**config.mk**
```make
export PLATFORM = ihp-sg13g2
export DESIGN_NAME = weight_stream_packer
export DESIGN_NICKNAME = d
export VERILOG_FILES = /design/src/rtl/tlut_pkg.sv /design/src/rtl/weight_vec_slot.sv /design/src/rtl/weight_stream_packer.sv
export SDC_FILE = /design/constraint.sdc
export NUM_CORES = 1
export LEC_CHECK = 0
export BUFFER_PORTS_ARGS = -buffer_cell sg13g2_buf_2
export CORE_MARGIN = 22
export CORE_UTILIZATION = 55
export DETAILED_ROUTE_END_ITERATION = 8
export PLACE_DENSITY_LB_ADDON = 0.08
export RECOVER_POWER = 100
export SETUP_SLACK_MARGIN = 0.3
export SLEW_MARGIN = 20
export SYNTH_ARGS = -nofsm -noshare
export SYNTH_HDL_FRONTEND = slang
export SYNTH_SLANG_ARGS = --single-unit
```
**constraint.sdc**
```tcl
create_clock -name clk -period 1.7 [get_ports clk]
set_input_delay 0.255 -clock clk [delete_from_list [all_inputs] [get_ports clk]]
set_output_delay 0.255 -clock clk [all_outputs]
set_load 0.05 [all_outputs]
```
**src/rtl/tlut_pkg.sv**
```systemverilog
// Shared types and default dimensions for the temporal-LUT multiplier array.
package tlut_pkg;

    localparam int unsigned TLUT_DIM_C        = 16;
    localparam int unsigned TLUT_WEIGHT_WIDTH = 8;

    typedef logic [TLUT_WEIGHT_WIDTH-1:0] weight_t;
    typedef weight_t [TLUT_DIM_C-1:0]     weight_vec_t;

    typedef enum logic {
        FILL,
        HOLD
    } state_e;

endpackage

```
**src/rtl/weight_vec_slot.sv**
```systemverilog
// Output holding register for one packed weight vector, presented on a valid/ready handshake.
module weight_vec_slot #(
    parameter int unsigned DIM_C        = 16,
    parameter int unsigned WEIGHT_WIDTH = 8
) (
    input  logic                                 clk,
    input  logic                                 rst_n,
    input  logic                                 load,
    input  logic [DIM_C-1:0][WEIGHT_WIDTH-1:0]   load_data,
    input  logic                                 load_short,
    output logic                                 slot_free,
    output logic                                 vec_valid,
    input  logic                                 vec_ready,
    output logic [DIM_C-1:0][WEIGHT_WIDTH-1:0]   vec_data,
    output logic                                 vec_short
);

    logic                               valid_q;
    logic [DIM_C-1:0][WEIGHT_WIDTH-1:0] data_q;
    logic                               short_q;

    // The slot can accept a new vector in the same cycle it is being drained.
    assign slot_free = !valid_q || vec_ready;

    always_ff @(posedge clk or negedge rst_n) begin
        if (!rst_n) begin
            valid_q <= 1'b0;
            data_q  <= '0;
            short_q <= 1'b0;
        end else if (load) begin
            valid_q <= 1'b1;
            data_q  <= load_data;
            short_q <= load_short;
        end else if (vec_ready) begin
            valid_q <= 1'b0;
        end
    end

    assign vec_valid = valid_q;
    assign vec_data  = data_q;
    assign vec_short = short_q;

endmodule

```
**src/rtl/weight_stream_packer.sv**
```systemverilog
// Packs a one-weight-per-beat stream into DIM_C-lane vectors, with one fill buffer
// behind a single output slot so input keeps flowing while a vector waits.
module weight_stream_packer
    import tlut_pkg::*;
#(
    parameter int unsigned  DIM_C        = TLUT_DIM_C,
    parameter int unsigned  WEIGHT_WIDTH = TLUT_WEIGHT_WIDTH,
    localparam int unsigned LANE_W       = $clog2(DIM_C)
) (
    input  logic                                 clk,
    input  logic                                 rst_n,
    input  logic                                 in_valid,
    output logic                                 in_ready,
    input  logic [WEIGHT_WIDTH-1:0]              in_data,
    input  logic                                 in_last,
    output logic                                 vec_valid,
    input  logic                                 vec_ready,
    output logic [DIM_C-1:0][WEIGHT_WIDTH-1:0]   vec_data,
    output logic                                 vec_short,
    output logic [LANE_W-1:0]                    lane_cnt
);

    typedef logic [DIM_C-1:0][WEIGHT_WIDTH-1:0] vec_t;

    localparam logic [LANE_W-1:0] LastLane = LANE_W'(DIM_C - 1);

    state_e            state_q, state_d;
    logic [LANE_W-1:0] lane_q, lane_d;
    vec_t              fill_q, fill_d;
    logic              short_q, short_d;

    logic accept;
    logic last_beat;
    logic slot_free;
    logic load;
    logic load_short;
    vec_t load_data;

    // Lanes above the final written lane read as zero, so stale fill contents never leak.
    function automatic vec_t mask_lanes(input vec_t v, input logic [LANE_W-1:0] fin);
        vec_t m;
        for (int unsigned i = 0; i < DIM_C; i++) begin
            m[i] = (i > 32'(fin)) ? '0 : v[i];
        end
        return m;
    endfunction

    assign in_ready  = (state_q == FILL);
    assign accept    = in_valid && in_ready;
    assign last_beat = in_last || (lane_q == LastLane);

    always_comb begin
        state_d    = state_q;
        lane_d     = lane_q;
        fill_d     = fill_q;
        short_d    = short_q;
        load       = 1'b0;
        load_short = 1'b0;
        unique case (state_q)
            FILL: begin
                if (accept) begin
                    fill_d[lane_q] = in_data;
                    if (last_beat) begin
                        short_d = in_last && (lane_q != LastLane);
                        if (slot_free) begin
                            load       = 1'b1;
                            load_short = short_d;
                            lane_d     = '0;
                        end else begin
                            // lane_q is kept as the final-lane index of the held vector
                            state_d = HOLD;
                        end
                    end else begin
                        lane_d = lane_q + LANE_W'(1);
                    end
                end
            end
            HOLD: begin
                if (slot_free) begin
                    load       = 1'b1;
                    load_short = short_q;
                    lane_d     = '0;
                    state_d    = FILL;
                end
            end
            default: state_d = FILL;
        endcase
        load_data = mask_lanes(fill_d, lane_q);
    end

    always_ff @(posedge clk or negedge rst_n) begin
        if (!rst_n) begin
            state_q <= FILL;
            lane_q  <= '0;
            fill_q  <= '0;
            short_q <= 1'b0;
        end else begin
            state_q <= state_d;
            lane_q  <= lane_d;
            fill_q  <= fill_d;
            short_q <= short_d;
        end
    end

    assign lane_cnt = lane_q;

    weight_vec_slot #(
        .DIM_C        (DIM_C),
        .WEIGHT_WIDTH (WEIGHT_WIDTH)
    ) u_slot (
        .clk        (clk),
        .rst_n      (rst_n),
        .load       (load),
        .load_data  (load_data),
        .load_short (load_short),
        .slot_free  (slot_free),
        .vec_valid  (vec_valid),
        .vec_ready  (vec_ready),
        .vec_data   (vec_data),
        .vec_short  (vec_short)
    );

endmodule

```
# Yosys cells after proc, flatten, opt, wreduce, memory -nomap -nowiden
# Index checks and enable logic that the tools add are counted.
[totals]
ff_bits = 264
inputBits = 13
word_cells = 106
[classes]
addsub = 1
magnitude_cmp = 17
n_eq_ne = 3
n_mux = 39
n_bitwise = 1
reduce_logical = 8
[ops]
columns = ["operator", "n"]
rows = [
  ["128-bit two-way mux", 2],
  ["128-bit bitwise mux", 1],
  ["8-bit two-way mux", 16],
  ["8-bit demux with 4-bit select", 1],
  ["4-bit > comparator, first input constant", 8],
  ["3-bit by 4-bit > comparator with 1-bit output, first input constant", 4],
  ["1-bit two-way mux", 12],
  ["4-bit two-way mux", 3],
  ["2-bit by 4-bit > comparator with 1-bit output, first input constant", 2],
  ["4-bit one-hot mux with 2 select lines", 1],
  ["1-bit one-hot mux with 2 select lines", 3],
  ["4-bit by 5-bit < comparator with 1-bit output, second input constant", 1],
  ["4-bit by 1-bit adder with 4-bit output, second input constant", 1],
  ["4-bit == test, second input constant", 1],
  ["4-bit by 1-bit >= comparator with 1-bit output, second input constant", 1],
  ["1-bit by 4-bit > comparator with 1-bit output, first input constant", 1],
  ["4-bit != test, second input constant", 1],
  ["1-bit logical AND", 3],
  ["3-bit AND reduction", 1],
  ["1-bit logical OR", 2],
  ["2-bit by 1-bit != test with 1-bit output, second input constant", 1],
  ["2-bit nonzero test", 1],
  ["1-bit zero test", 1],
  ["1-bit inverter", 1],
]

# Depth between registers and ports, before layout
# Gate-level depths: netlist of the first run.
[depth]
ltp_word = 8
mapped_depth = 9
depth_no_buf = 4

# Hierarchy
# A second synthesis of the first run with hierarchy kept.
[unflattened]
hier_cells = 800
hier_area_um2 = 20675.0
[modules_own_cells]
columns = ["mod", "n_inst", "cells_per_inst", "area_per_inst_um2", "seq_area_each_um2"]
rows = [
  ["weight_stream_packer", 1, 524, 11381.7, 6564.5],
  ["weight_vec_slot", 1, 276, 9293.4, 6368.5],
]

# Least setup slack after synthesis of the first run
# No wires, ideal clock.
[synth_path]
kind = "register -> register"
from = "reg lane_q[1], in the netlist lane_cnt[1]"
to = "reg u_slot.data_q, in the netlist u_slot.vec_data[40]"
setup_time_ns = 0.117
t_arrival_ns = 1.313
t_required_ns = 1.583
slack_ns = 0.271
path_stages_with_launch = 10
path_buffers = 5
synth_period_minus_slack_ns = 1.429
path_cell_list = "dfrbpq_1 > buf_8 > nand4_1 > buf_4 > a221oi_1 > buf_4 > buf_8 > nor2b_2 > buf_8 > a21o_1"
[synth_via]
elab_chain_len = 8
word_cells_on_any_way = 15
[synth_rtl]
columns = ["element", "line", "text"]
rows = [
  ["start, declared", "weight_stream_packer.sv:28", "logic [LANE_W-1:0] lane_q, lane_d;"],
  ["start signal, assigned", "weight_stream_packer.sv:99", "lane_q <= lane_d;"],
  ["4-bit by 5-bit < comparator with 1-bit output (implied by the code) / 4-bit by 1-bit >= comparator with 1-bit output (equally long branches)", "weight_stream_packer.sv:62", "fill_d[lane_q] = in_data;"],
  ["1-bit logical AND (implied by the code)", "weight_stream_packer.sv:62", ""],
  ["8-bit two-way mux (implied by the code)", "weight_stream_packer.sv:62", ""],
  ["8-bit demux with 4-bit select", "weight_stream_packer.sv:62", ""],
  ["128-bit bitwise mux", "weight_stream_packer.sv:62", ""],
  ["128-bit two-way mux", "weight_stream_packer.sv:61", "if (accept) begin"],
  ["128-bit two-way mux", "weight_stream_packer.sv:59", "unique case (state_q)"],
  ["8-bit two-way mux", "weight_stream_packer.sv:43", "m[i] = (i > 32'(fin)) ? '0 : v[i];"],
  ["end signal, assigned", "weight_vec_slot.sv:32", "data_q <= load_data;"],
  ["end, declared", "weight_vec_slot.sv:19", "logic [DIM_C-1:0][WEIGHT_WIDTH-1:0] data_q;"],
]
# Parallel ways exist; a longest one is shown, timed or not.
# A chain may end at the register's enable or synchronous reset.

==> reports/results.ini, run 1 <==
[worst_setup_path]
cp.arrival_ns = 1.64
cp-end-kind = flop
critPathRequiredTime_ns = 1.88
critPathLaunchType = flop
critPathMaxFanout = 8
worstSetupPathType = flop to flop

[route]
drc = 0
drt_iter0_markers = 360
drt-total-wl_um = 36350
wl_per_cell_um = 34.32
viasPerCell = 6.395
vias = 6772
antenna_left = 0
dr.pass1.iters = 4

[placement]
place_inst = 992
port_buffers = 147
dpl_cell_area_sq_um = 21060
dp_slack_ns = 0.1376
place_congestion = 0.5207
dpl.hpwl_um = 27180

[global_routing]
antenna_found_initial = 0
grt_max_degree = 9
grt_pass1_wl_um = 55280
grt_remaining_overflow = 0
grt_pass1_vias = 7406
grtUsageTotal_pct = 8.772

[timing]
timing.fmax_mhz = 684.5
worst_pin_slew_ns = 0.2947
fin_crit_sh_pct = 85.94
rsz0062_at_grt = true
slew_viol_final = 0
clock_skew_ns = 0.006083
finalHoldViolations = 0
drv_fanout = 0
period_needed_ns = 1.461
setup_viol = 0
setup_ws_ns = 0.2390
finalSetupTns_ns = 0
slew_headroom_pct = 88.25

[cells_and_area]
design_area_sq_um = 23170
area_growth_syn_to_layout_pct = 16.94
finalNonFillerCells = 1059
n_antenna_cell = 0
drive_above_1_share_pct = 9.160
fillers = 1634
layout.nets = 1067
multi_input_area_sq_um = 5886
seq_area_sq_um = 12940

[clock_tree]
clk_latency_ns = 0.30
cts_tree = done
hold_buffers = 0
clk_pin_slew_ns = 0.02
cts.sinks = 264
cts_buffers = 42
cts_buffer_depth = 3
cts_root_buffer = buf_8
h-tree-depth = 3

[status]
status = completed

[die]
core_region_area_sq_um = 35830
fp.dieH_um = 233.8
start_util_pct = 55.30
die_area_sq_um = 54670
tap_cells = 0
placementRows = 50
pin_count = 148
fp.dieW_um = 233.8

[synth]
syn-instance-count = 802
synth_nets = 815
ys_types = 27
synthTopCellsByArea = dfrbpq_1 (65%), mux2_1 (12%), a21o_1 (7.8%)
synth_ff_type = dfrbpq_1
ys_warn_count = 1
yosys.area.top_type = dfrbpq_1
syn_avg_cell_area_sq_um = 24.71
mappedNetlistArea_sq_um = 19820
synth.top_cell.area_share_pct = 65.27
ys_seq_area_share_pct = 65.27
yosys_register_bits = 264

[power]
p_sw_uw = 3375
ir_worst_vdd_uv = 9368
power.share.switching_pct = 18.78
pwr-share-seq_pct = 56.8
p_int_uw = 14600
cellPowerDensity_nw_per_um2 = 775.6
power.leakage_uw = 0.9688
power_frac_comb_pct = 12.0
power_frac_clock_pct = 31.2

[run]
drv_cap = 0

[hold_path]
hp-class = primary input to flop

==> power groups by stage <==
stage / Combinational (uW) / Clock (uW) / Sequential (uW)
final: 2160 / 5600 / 10200
after global routing: 2350 / 5840 / 10300
after CTS: 2230 / 5640 / 10200
after detailed placement: 2190 / 0 / 10300
after global placement: 2160 / 0 / 10300
after floorplan: 1040 / 0 / 10800
==> synth_stat cells, types with 2 or more instances <==
| cell type | number |
|---|---|
| dfrbpq_1 | 264 |
| mux2_1 | 136 |
| nor2b_1 | 131 |
| a21o_1 | 121 |
| buf_1 | 21 |
| buf_8 | 20 |
| buf_2 | 18 |
| buf_4 | 14 |
| nor2_1 | 14 |
| nand3_1 | 13 |
| and2_1 | 8 |
| nand4_1 | 7 |
| inv_1 | 6 |
| nand2_1 | 6 |
| o21ai_1 | 5 |
| a21oi_1 | 4 |
| a221oi_1 | 2 |
| and3_1 | 2 |
| nand2b_1 | 2 |
==> cell families (layout without fill, tap and decap cells) <==
family / count (synthesis) / in the layout / share of synthesized area [%]
AO/OA/AOI/OAI: 133 / 133 / 8.369
buffers and inverters: 79 / 336 / 5.164
XOR/XNOR: 1 / 1 / 0.07325
flip-flops: 264 / 264 / 65.27
AND/OR/NAND/NOR: 189 / 189 / 8.671
multiplexers: 136 / 136 / 12.45
==> final cells by class <==
class | instances | share of cell area [%]
Timing Repair Buffer | 281 | 9.874
Multi-Input combinational cell | 459 | 25.40
Sequential cell | 264 | 55.84
Clock buffer | 49 | 8.746
Inverter | 6 | 0.1409
==> worst paths after layout <==
path / slack [ns] / start / end / cells after the start
max: 0.24 / lane_cnt[0] / u_slot.vec_data[113] / 7
min in group asynchronous: 0.48 / rst_n / u_slot.vec_data[60] / 2
min: 0.18 / in_valid / lane_cnt[2] / 3
max reg2reg: 0.24 / lane_cnt[0] / u_slot.vec_data[113] / 7
max in group asynchronous: 0.62 / rst_n / u_slot.vec_data[23] / 4
min reg2reg: 0.31 / short_q / short_q / 2
==> per-layer routing <==
metal / vias up / wire length (um) / GRT usage (%)
Metal2: 3253 / 19410 / 21.80
Metal3: 69 / 16540 / 14.08
Metal5: - / 4 / 0
Metal1: 3448 / - / -
Metal4: 2 / 392 / 0.05630
==> state kept, by name (all words and copies together), names as in the netlist <==
signal            flops
state_q               1
u_slot.vec_data     128
u_slot.vec_valid      1
short_q               1
u_slot.vec_short      1
fill_q              128
lane_cnt              4
==> cells in the final DEF (no fill, tap or decap), types with 3 or more instances in the layout <==
master	count
dfrbpq_1	261
buf_1	249
mux2_1	136
nor2b_1	127
a21o_1	120
buf_16	41
buf_8	17
buf_2	16
nand3_1	13
nor2_1	13
nand4_1	7
buf_4	7
inv_1	6
nand2_1	6
nor2b_2	5
o21ai_1	5
and2_1	5
a21oi_1	4
and2_2	3
dfrbpq_2	3
==> stage by stage <==
step	hold WS (ns)	util (%)	total power [uW]
finish	0.1832	64.66	17970
global route	0.1530	64.66	18470
CTS	0.1400	64.71	18090
detailed placement	0.2963	58.77	12480
global placement	0.3011	58.77	12430
floorplan	0.2826	-	11820
==> critical path, stage by stage, from the launching register on <==
cell and delay, ns:
dfrbpq_2 0.18, buf_1 0.11, buf_1 0.16, nor2b_1 0.18, nand4_1 0.16, buf_1 0.22, mux2_1 0.20, a21o_1 0.13
==> what timing repair did <==
item,4_1_cts,5_1_grt
pin swaps,5,15
resized for setup,21,43
setup buffers,8,10
endpoints found under the setup margin,105,130
Note: power is estimated with default switching activity, not from simulation.
==> run 2, diff against run 1 <==
- clock period: 1.7 -> 1.6 ns (I/O delays scaled with it)
==> run 2 against run 1 <==
Net effect: clock skew shrank 0.00065 ns; core utilization up 0.93 points; first-iteration DRC count is 10% lower; cell count increased by 0.76%; combinational power is 11% higher; critical path depth unchanged; fmax grew 5.1%; sequential share of layout area shrank 0.78 points; non-clock buffer count grew 8; worst hold slack got worse by 0.028 ns; routed wire length grew 3.1%; critical path type unchanged; critical endpoint is now u_slot.vec_data[38]; largest cell class unchanged; highest routed layer is now Metal4.
==> reports/results.ini, run 2 (synthesis gave the netlist of run 1 again) <==
[timing]
worst_pin_slew_ns = 0.3363  ; +0.04161 ns
period_needed_ns = 1.390  ; -0.07136 ns
drv_fanout = 0  ; unchanged
slew_headroom_pct = 86.59  ; -1.7 points
slew_viol_final = 0  ; unchanged
finalSetupTns_ns = 0  ; unchanged
timing.fmax_mhz = 719.6  ; +5.1%
setup_viol = 0  ; unchanged
fin_crit_sh_pct = 86.85  ; +0.91 points
rsz0062_at_grt = true
finalHoldViolations = 0  ; unchanged
clock_skew_ns = 0.005437  ; -0.0006465 ns

[route]
dr.pass1.iters = 4  ; unchanged
vias = 6840  ; +1.0%
wl_metal3_um = 17460  ; +5.5%
wl_per_cell_um = 35.13  ; +2.3%
antenna_left = 0  ; unchanged
drt_iter0_markers = 323  ; -10%
drt-total-wl_um = 37480  ; +3.1%
drc = 0  ; unchanged
route.metal4.wl_um = 545  ; +39%
viasPerCell = 6.410  ; +0.25%
drt-metal2-wl_um = 19480  ; +0.37%

[die]
fp.dieH_um = 233.8  ; unchanged
fp.dieW_um = 233.8  ; unchanged
core_region_area_sq_um = 35830  ; unchanged
die_area_sq_um = 54670  ; unchanged
placementRows = 50  ; unchanged
tap_cells = 0  ; unchanged
pin_count = 148  ; unchanged
start_util_pct = 55.30  ; unchanged

[worst_setup_path]
reg2reg_to = u_slot.vec_data[38]
critPathRequiredTime_ns = 1.78  ; -0.10 ns
endpoint = u_slot.vec_data[38]
max_stage_delay_ns = 0.24  ; +0.02 ns
cp_common_cell = buf_1
timing.rr.start = lane_cnt[1]
crit_chain = buf_1, buf_1, nor2b_2, nand3_1, buf_1, mux2_1, a21o_1
startpoint = lane_cnt[1]
cp_num_buf_inv = 3  ; unchanged
cpLargestDelayFamily = buffers and inverters
rr_worst_depth = 7  ; unchanged
cpMaxStageDelayCell = mux2_1
worstSetupPathType = flop to flop
cp-end-kind = flop
cp_num_cells = 7  ; unchanged
r2r_slack_ns = 0.21  ; -0.03 ns
critPathLaunchType = flop
critPathMaxFanout = 8  ; unchanged
cp.arrival_ns = 1.57  ; -0.07 ns

[hold_path]
hp-class = primary input to flop

[global_routing]
use_metal3_pct = 15.02  ; +0.94 points
grt_remaining_overflow = 0  ; unchanged
grt_max_degree = 9  ; unchanged
grt_pass1_vias = 7559  ; +2.1%
grtUsageTotal_pct = 8.973  ; +0.20 points
grt_pass1_wl_um = 56600  ; +2.4%
grt_busiest_layer = Metal2
grtUsagemetal2_pct = 21.38  ; -0.43 points
use_metal4_pct = 0.1930  ; +0.14 points
antenna_found_initial = 0  ; unchanged

[power]
ir_worst_vdd_uv = 21310  ; +130%
cellPowerDensity_nw_per_um2 = 816.7  ; +5.3%
power.leakage_uw = 0.9550  ; -1.4%

[clock_tree]
cts_tree = done
clk_latency_ns = 0.30  ; about the same
cts_root_buffer = buf_8
h-tree-depth = 3  ; unchanged
clk_pin_slew_ns = 0.03  ; about the same
cts_buffers = 42  ; unchanged
cts.sinks = 264  ; unchanged
cts_buffer_depth = 3  ; unchanged

[placement]
place_congestion = 0.5417  ; +4.0%
port_buffers = 147  ; unchanged
place_inst = 1003  ; +1.1%
dpl.hpwl_um = 28360  ; +4.4%

[cells_and_area]
drive_above_1_share_pct = 11.43  ; +2.3 points
mostFrequentLayoutCell = dfrbpq_1
area_growth_syn_to_layout_pct = 18.62
post-route-util_pct = 65.59  ; +0.93 points
mostFrequentLayoutCells = dfrbpq_1 (260), buf_1 (247), mux2_1 (136)
n_antenna_cell = 0  ; unchanged
layout.nets = 1075  ; +0.75%
finalNonFillerCells = 1067  ; +0.76%

[status]
status = completed

[run]
drv_cap = 0  ; unchanged

[run 2: power breakdown]
| part | internal, uW | switching (uW) |
|---|---|---|
| sequential | 10600 | 274 |
| clock | 4030 | 1920 |
| combinational | 961 | 1420 |
| total | 15600 | 3610 |
[run 2: final cells by class]
type,count,area (sq um)
clock buffer,49,2027
timing repair buffer,289,2576
multi-input combinational,459,5928
inverter,6,32.66
fill,1640,12330
sequential,264,12940
[run 2: timing repair]
action                                  in CTS  in global routing
cloned                                       0                  0
endpoints found under the setup margin     161                128
setup buffers                                5                 10
hold buffers                                 0                  0
resized for setup                           59                 61
pin swaps                                   10                 12
[run 2: metal layers]
layer | share of wire (%) | up-vias
Metal1 | - | 3474
Metal2 | 52 | 3289
Metal3 | 47 | 77
Metal4 | 1.5 | 0
Metal5 | 0 | -
[run 2: worst register-to-register path: stages (launching register included)]
cell,delay [ns]
dfrbpq_2,0.18
buf_1,0.16
buf_1,0.20
nor2b_2,0.10
nand3_1,0.05
buf_1,0.23
mux2_1,0.24
a21o_1,0.12
[run 2: worst min path at each step]
stage                                start          endpoint  slack, ns  depth (start not counted)
final                             in_valid       lane_cnt[2]       0.16                          3
after global routing              in_valid       lane_cnt[2]       0.14                          3
after CTS                         in_valid       lane_cnt[2]       0.13                          3
after detailed placement           short_q           short_q       0.30                          2
after global placement    u_slot.vec_short  u_slot.vec_short       0.30                          2
after floorplan                    short_q           short_q       0.28                          2
[run 2: per-stage QoR]
step                      setup WS (ns)  power [uW]  area [sq um]  hold WS (ns)
after floorplan                  0.2744       12560         19830        0.2826
after global placement          0.06471       13210         21120        0.2964
after detailed placement       0.002039       13290         21120        0.3040
after CTS                        0.2478       19270         23350        0.1315
after global routing             0.1169       19730         23500        0.1427
final                            0.2104       19190         23500        0.1551
==> run 3, diff against run 2 <==
- PLACE_DENSITY: not set -> 0.83
- PLACE_DENSITY_LB_ADDON: 0.08 -> not set
==> run 3 against run 2 <==
Net effect: clock power about the same; critical path depth shrank 1; worst setup slack lost 0.0040 ns; flip-flop and latch count did not move; die area unchanged; non-clock buffer count down 4; via count is 0.86% lower; clock skew increased by 0.0065 ns; power about the same; combinational power hardly changed; global-route usage grew 0.16 points; largest power group unchanged; highest routed layer is now Metal5.
==> reports/results.ini, run 3 (synthesis gave the netlist of run 1 again) <==
[status]
status = completed

[route]
antenna_left = 0  ; unchanged
dr.pass1.iters = 4  ; unchanged
drt-total-wl_um = 37960  ; +1.3%
wl_metal3_um = 18180  ; +4.1%
wl_per_cell_um = 35.71  ; +1.7%
vias = 6781  ; -0.86%
route.metal4.wl_um = 368  ; -32%
drt_iter0_markers = 284  ; -12%
viasPerCell = 6.379  ; -0.49%
drc = 0  ; unchanged
drt-metal2-wl_um = 19410  ; -0.34%

[die]
start_util_pct = 55.30  ; unchanged
fp.dieW_um = 233.8  ; unchanged
tap_cells = 0  ; unchanged
fp.dieH_um = 233.8  ; unchanged
die_area_sq_um = 54670  ; unchanged
core_region_area_sq_um = 35830  ; unchanged
pin_count = 148  ; unchanged
placementRows = 50  ; unchanged

[worst_setup_path]
timing.rr.start = lane_cnt[3]
cpLargestDelayFamily = compound AO/OA/AOI/OAI gates
cp_common_cell = buf_4
worstSetupPathType = flop to flop
cp_num_buf_inv = 2  ; -1
max_stage_delay_ns = 0.23  ; about the same
cp-end-kind = flop
cp.arrival_ns = 1.58  ; about the same
critPathRequiredTime_ns = 1.78  ; about the same
crit_chain = nand4_1, a221oi_1, buf_4, buf_4, and2_1, a21o_1
critPathLaunchType = flop
critPathMaxFanout = 8  ; unchanged
startpoint = lane_cnt[3]
cpMaxStageDelayCell = a221oi_1

[cells_and_area]
drive_above_1_share_pct = 11.29  ; -0.15 points
n_antenna_cell = 0  ; unchanged
post-route-util_pct = 65.32  ; -0.27 points
layout.nets = 1071  ; -0.37%
mostFrequentLayoutCells = dfrbpq_1 (261), buf_1 (234), mux2_1 (136)
mostFrequentLayoutCell = dfrbpq_1
area_growth_syn_to_layout_pct = 18.13
fillers = 1592  ; -2.9%

[global_routing]
grt_pass1_vias = 7429  ; -1.7%
antenna_found_initial = 0  ; unchanged
grt_pass1_wl_um = 57070  ; +0.84%
grtUsageTotal_pct = 9.134  ; +0.16 points
grt_max_degree = 9  ; unchanged
grt_remaining_overflow = 0  ; unchanged

[clock_tree]
cts_tree = done
h-tree-depth = 3  ; unchanged
cts_root_buffer = buf_8
clk_pin_slew_ns = 0.03  ; about the same
clk_latency_ns = 0.31  ; about the same
cts_buffer_depth = 3  ; unchanged
cts.sinks = 264  ; unchanged
cts_buffers = 42  ; unchanged

[timing]
fin_crit_sh_pct = 87.10  ; +0.25 points
clock_skew_ns = 0.01198  ; +0.006546 ns
setup_viol = 0  ; unchanged
slew_headroom_pct = 87.21  ; +0.62 points
finalHoldViolations = 0  ; unchanged
worst_pin_slew_ns = 0.3207  ; -0.01559 ns
period_needed_ns = 1.394  ; +0.004014 ns
timing.fmax_mhz = 717.5  ; -0.29%
finalSetupTns_ns = 0  ; unchanged
rsz0062_at_grt = true
drv_fanout = 0  ; unchanged
slew_viol_final = 0  ; unchanged

[placement]
place_congestion = 0.5278  ; -2.6%
port_buffers = 147  ; unchanged
dpl.hpwl_um = 27720  ; -2.3%

[power]
power.leakage_uw = 0.9705  ; +1.6%
ir_worst_vdd_uv = 8006  ; -62%
cellPowerDensity_nw_per_um2 = 820.0  ; +0.40%

[hold_path]
hp-start = in_valid
hp-class = primary input to flop

[run]
drv_cap = 0  ; unchanged

==> run 3: cell types whose count changed in the layout (fill, tap and decap cells not counted), sizes merged <==
| cell | delta |
|---|---|
| buf | -4 |
==> run 3: path summary, 6_finish.rpt <==
path / endpoint / cells past startpoint / slack, ns
min in group asynchronous: fill_q[60] / 3 / 0.45
max: u_slot.vec_data[69] / 6 / 0.21
max reg2reg: u_slot.vec_data[69] / 6 / 0.21
min reg2reg: u_slot.vec_data[0] / 1 / 0.31
max in group asynchronous: fill_q[94] / 4 / 0.70
min: lane_cnt[2] / 3 / 0.15
==> run 3: what timing repair did <==
item,in CTS,in global routing
hold buffers,0,0
resized for setup,51,36
setup endpoints to repair,138,142
setup buffers,8,4
pin swaps,4,28
gates cloned,0,0
==> run 3: layer usage <==
| metal | global-route usage, % | vias to the layer above | part of all wire (%) |
|---|---|---|---|
| Metal1 | - | 3454 | - |
| Metal5 | 0 | - | 0.0053 |
| Metal4 | 0 | 2 | 0.97 |
| Metal2 | 21.58 | 3265 | 51 |
| Metal3 | 15.58 | 60 | 48 |
==> run 3: worst register-to-register path: stages (launching register included) <==
cell and delay, ns:
dfrbpq_1 0.21, nand4_1 0.15, a221oi_1 0.23, buf_4 0.19, buf_4 0.12, and2_1 0.22
a21o_1 0.16
==> run 3: metrics by stage <==
step                      total power (uW)  setup WS [ns]  area (sq um)  cells  hold WS (ns)
after floorplan                      12560         0.2744         19830    802        0.2826
after global placement               13210         0.1357         21150   1002        0.2906
after detailed placement             13290         0.1011         21150   1002        0.3085
after CTS                            19280         0.2566         23440   1059        0.1210
after global routing                 19700         0.1095         23410   1063        0.1400
final                                19190         0.2064         23410   1063        0.1469
==> run 3: power breakdown <==
group,internal (uW),switching [uW]
logic,923,1440
clock network,4030,1950
registers,10600,266
==> run 3: final cells by class <==
class                           count  area [sq um]  share of cell area (%)
Timing Repair Buffer              285          2517                   10.75
Inverter                            6         32.66                  0.1395
Clock buffer                       49          2027                   8.658
Sequential cell                   264         12940                   55.27
Multi-Input combinational cell    459          5893                   25.18
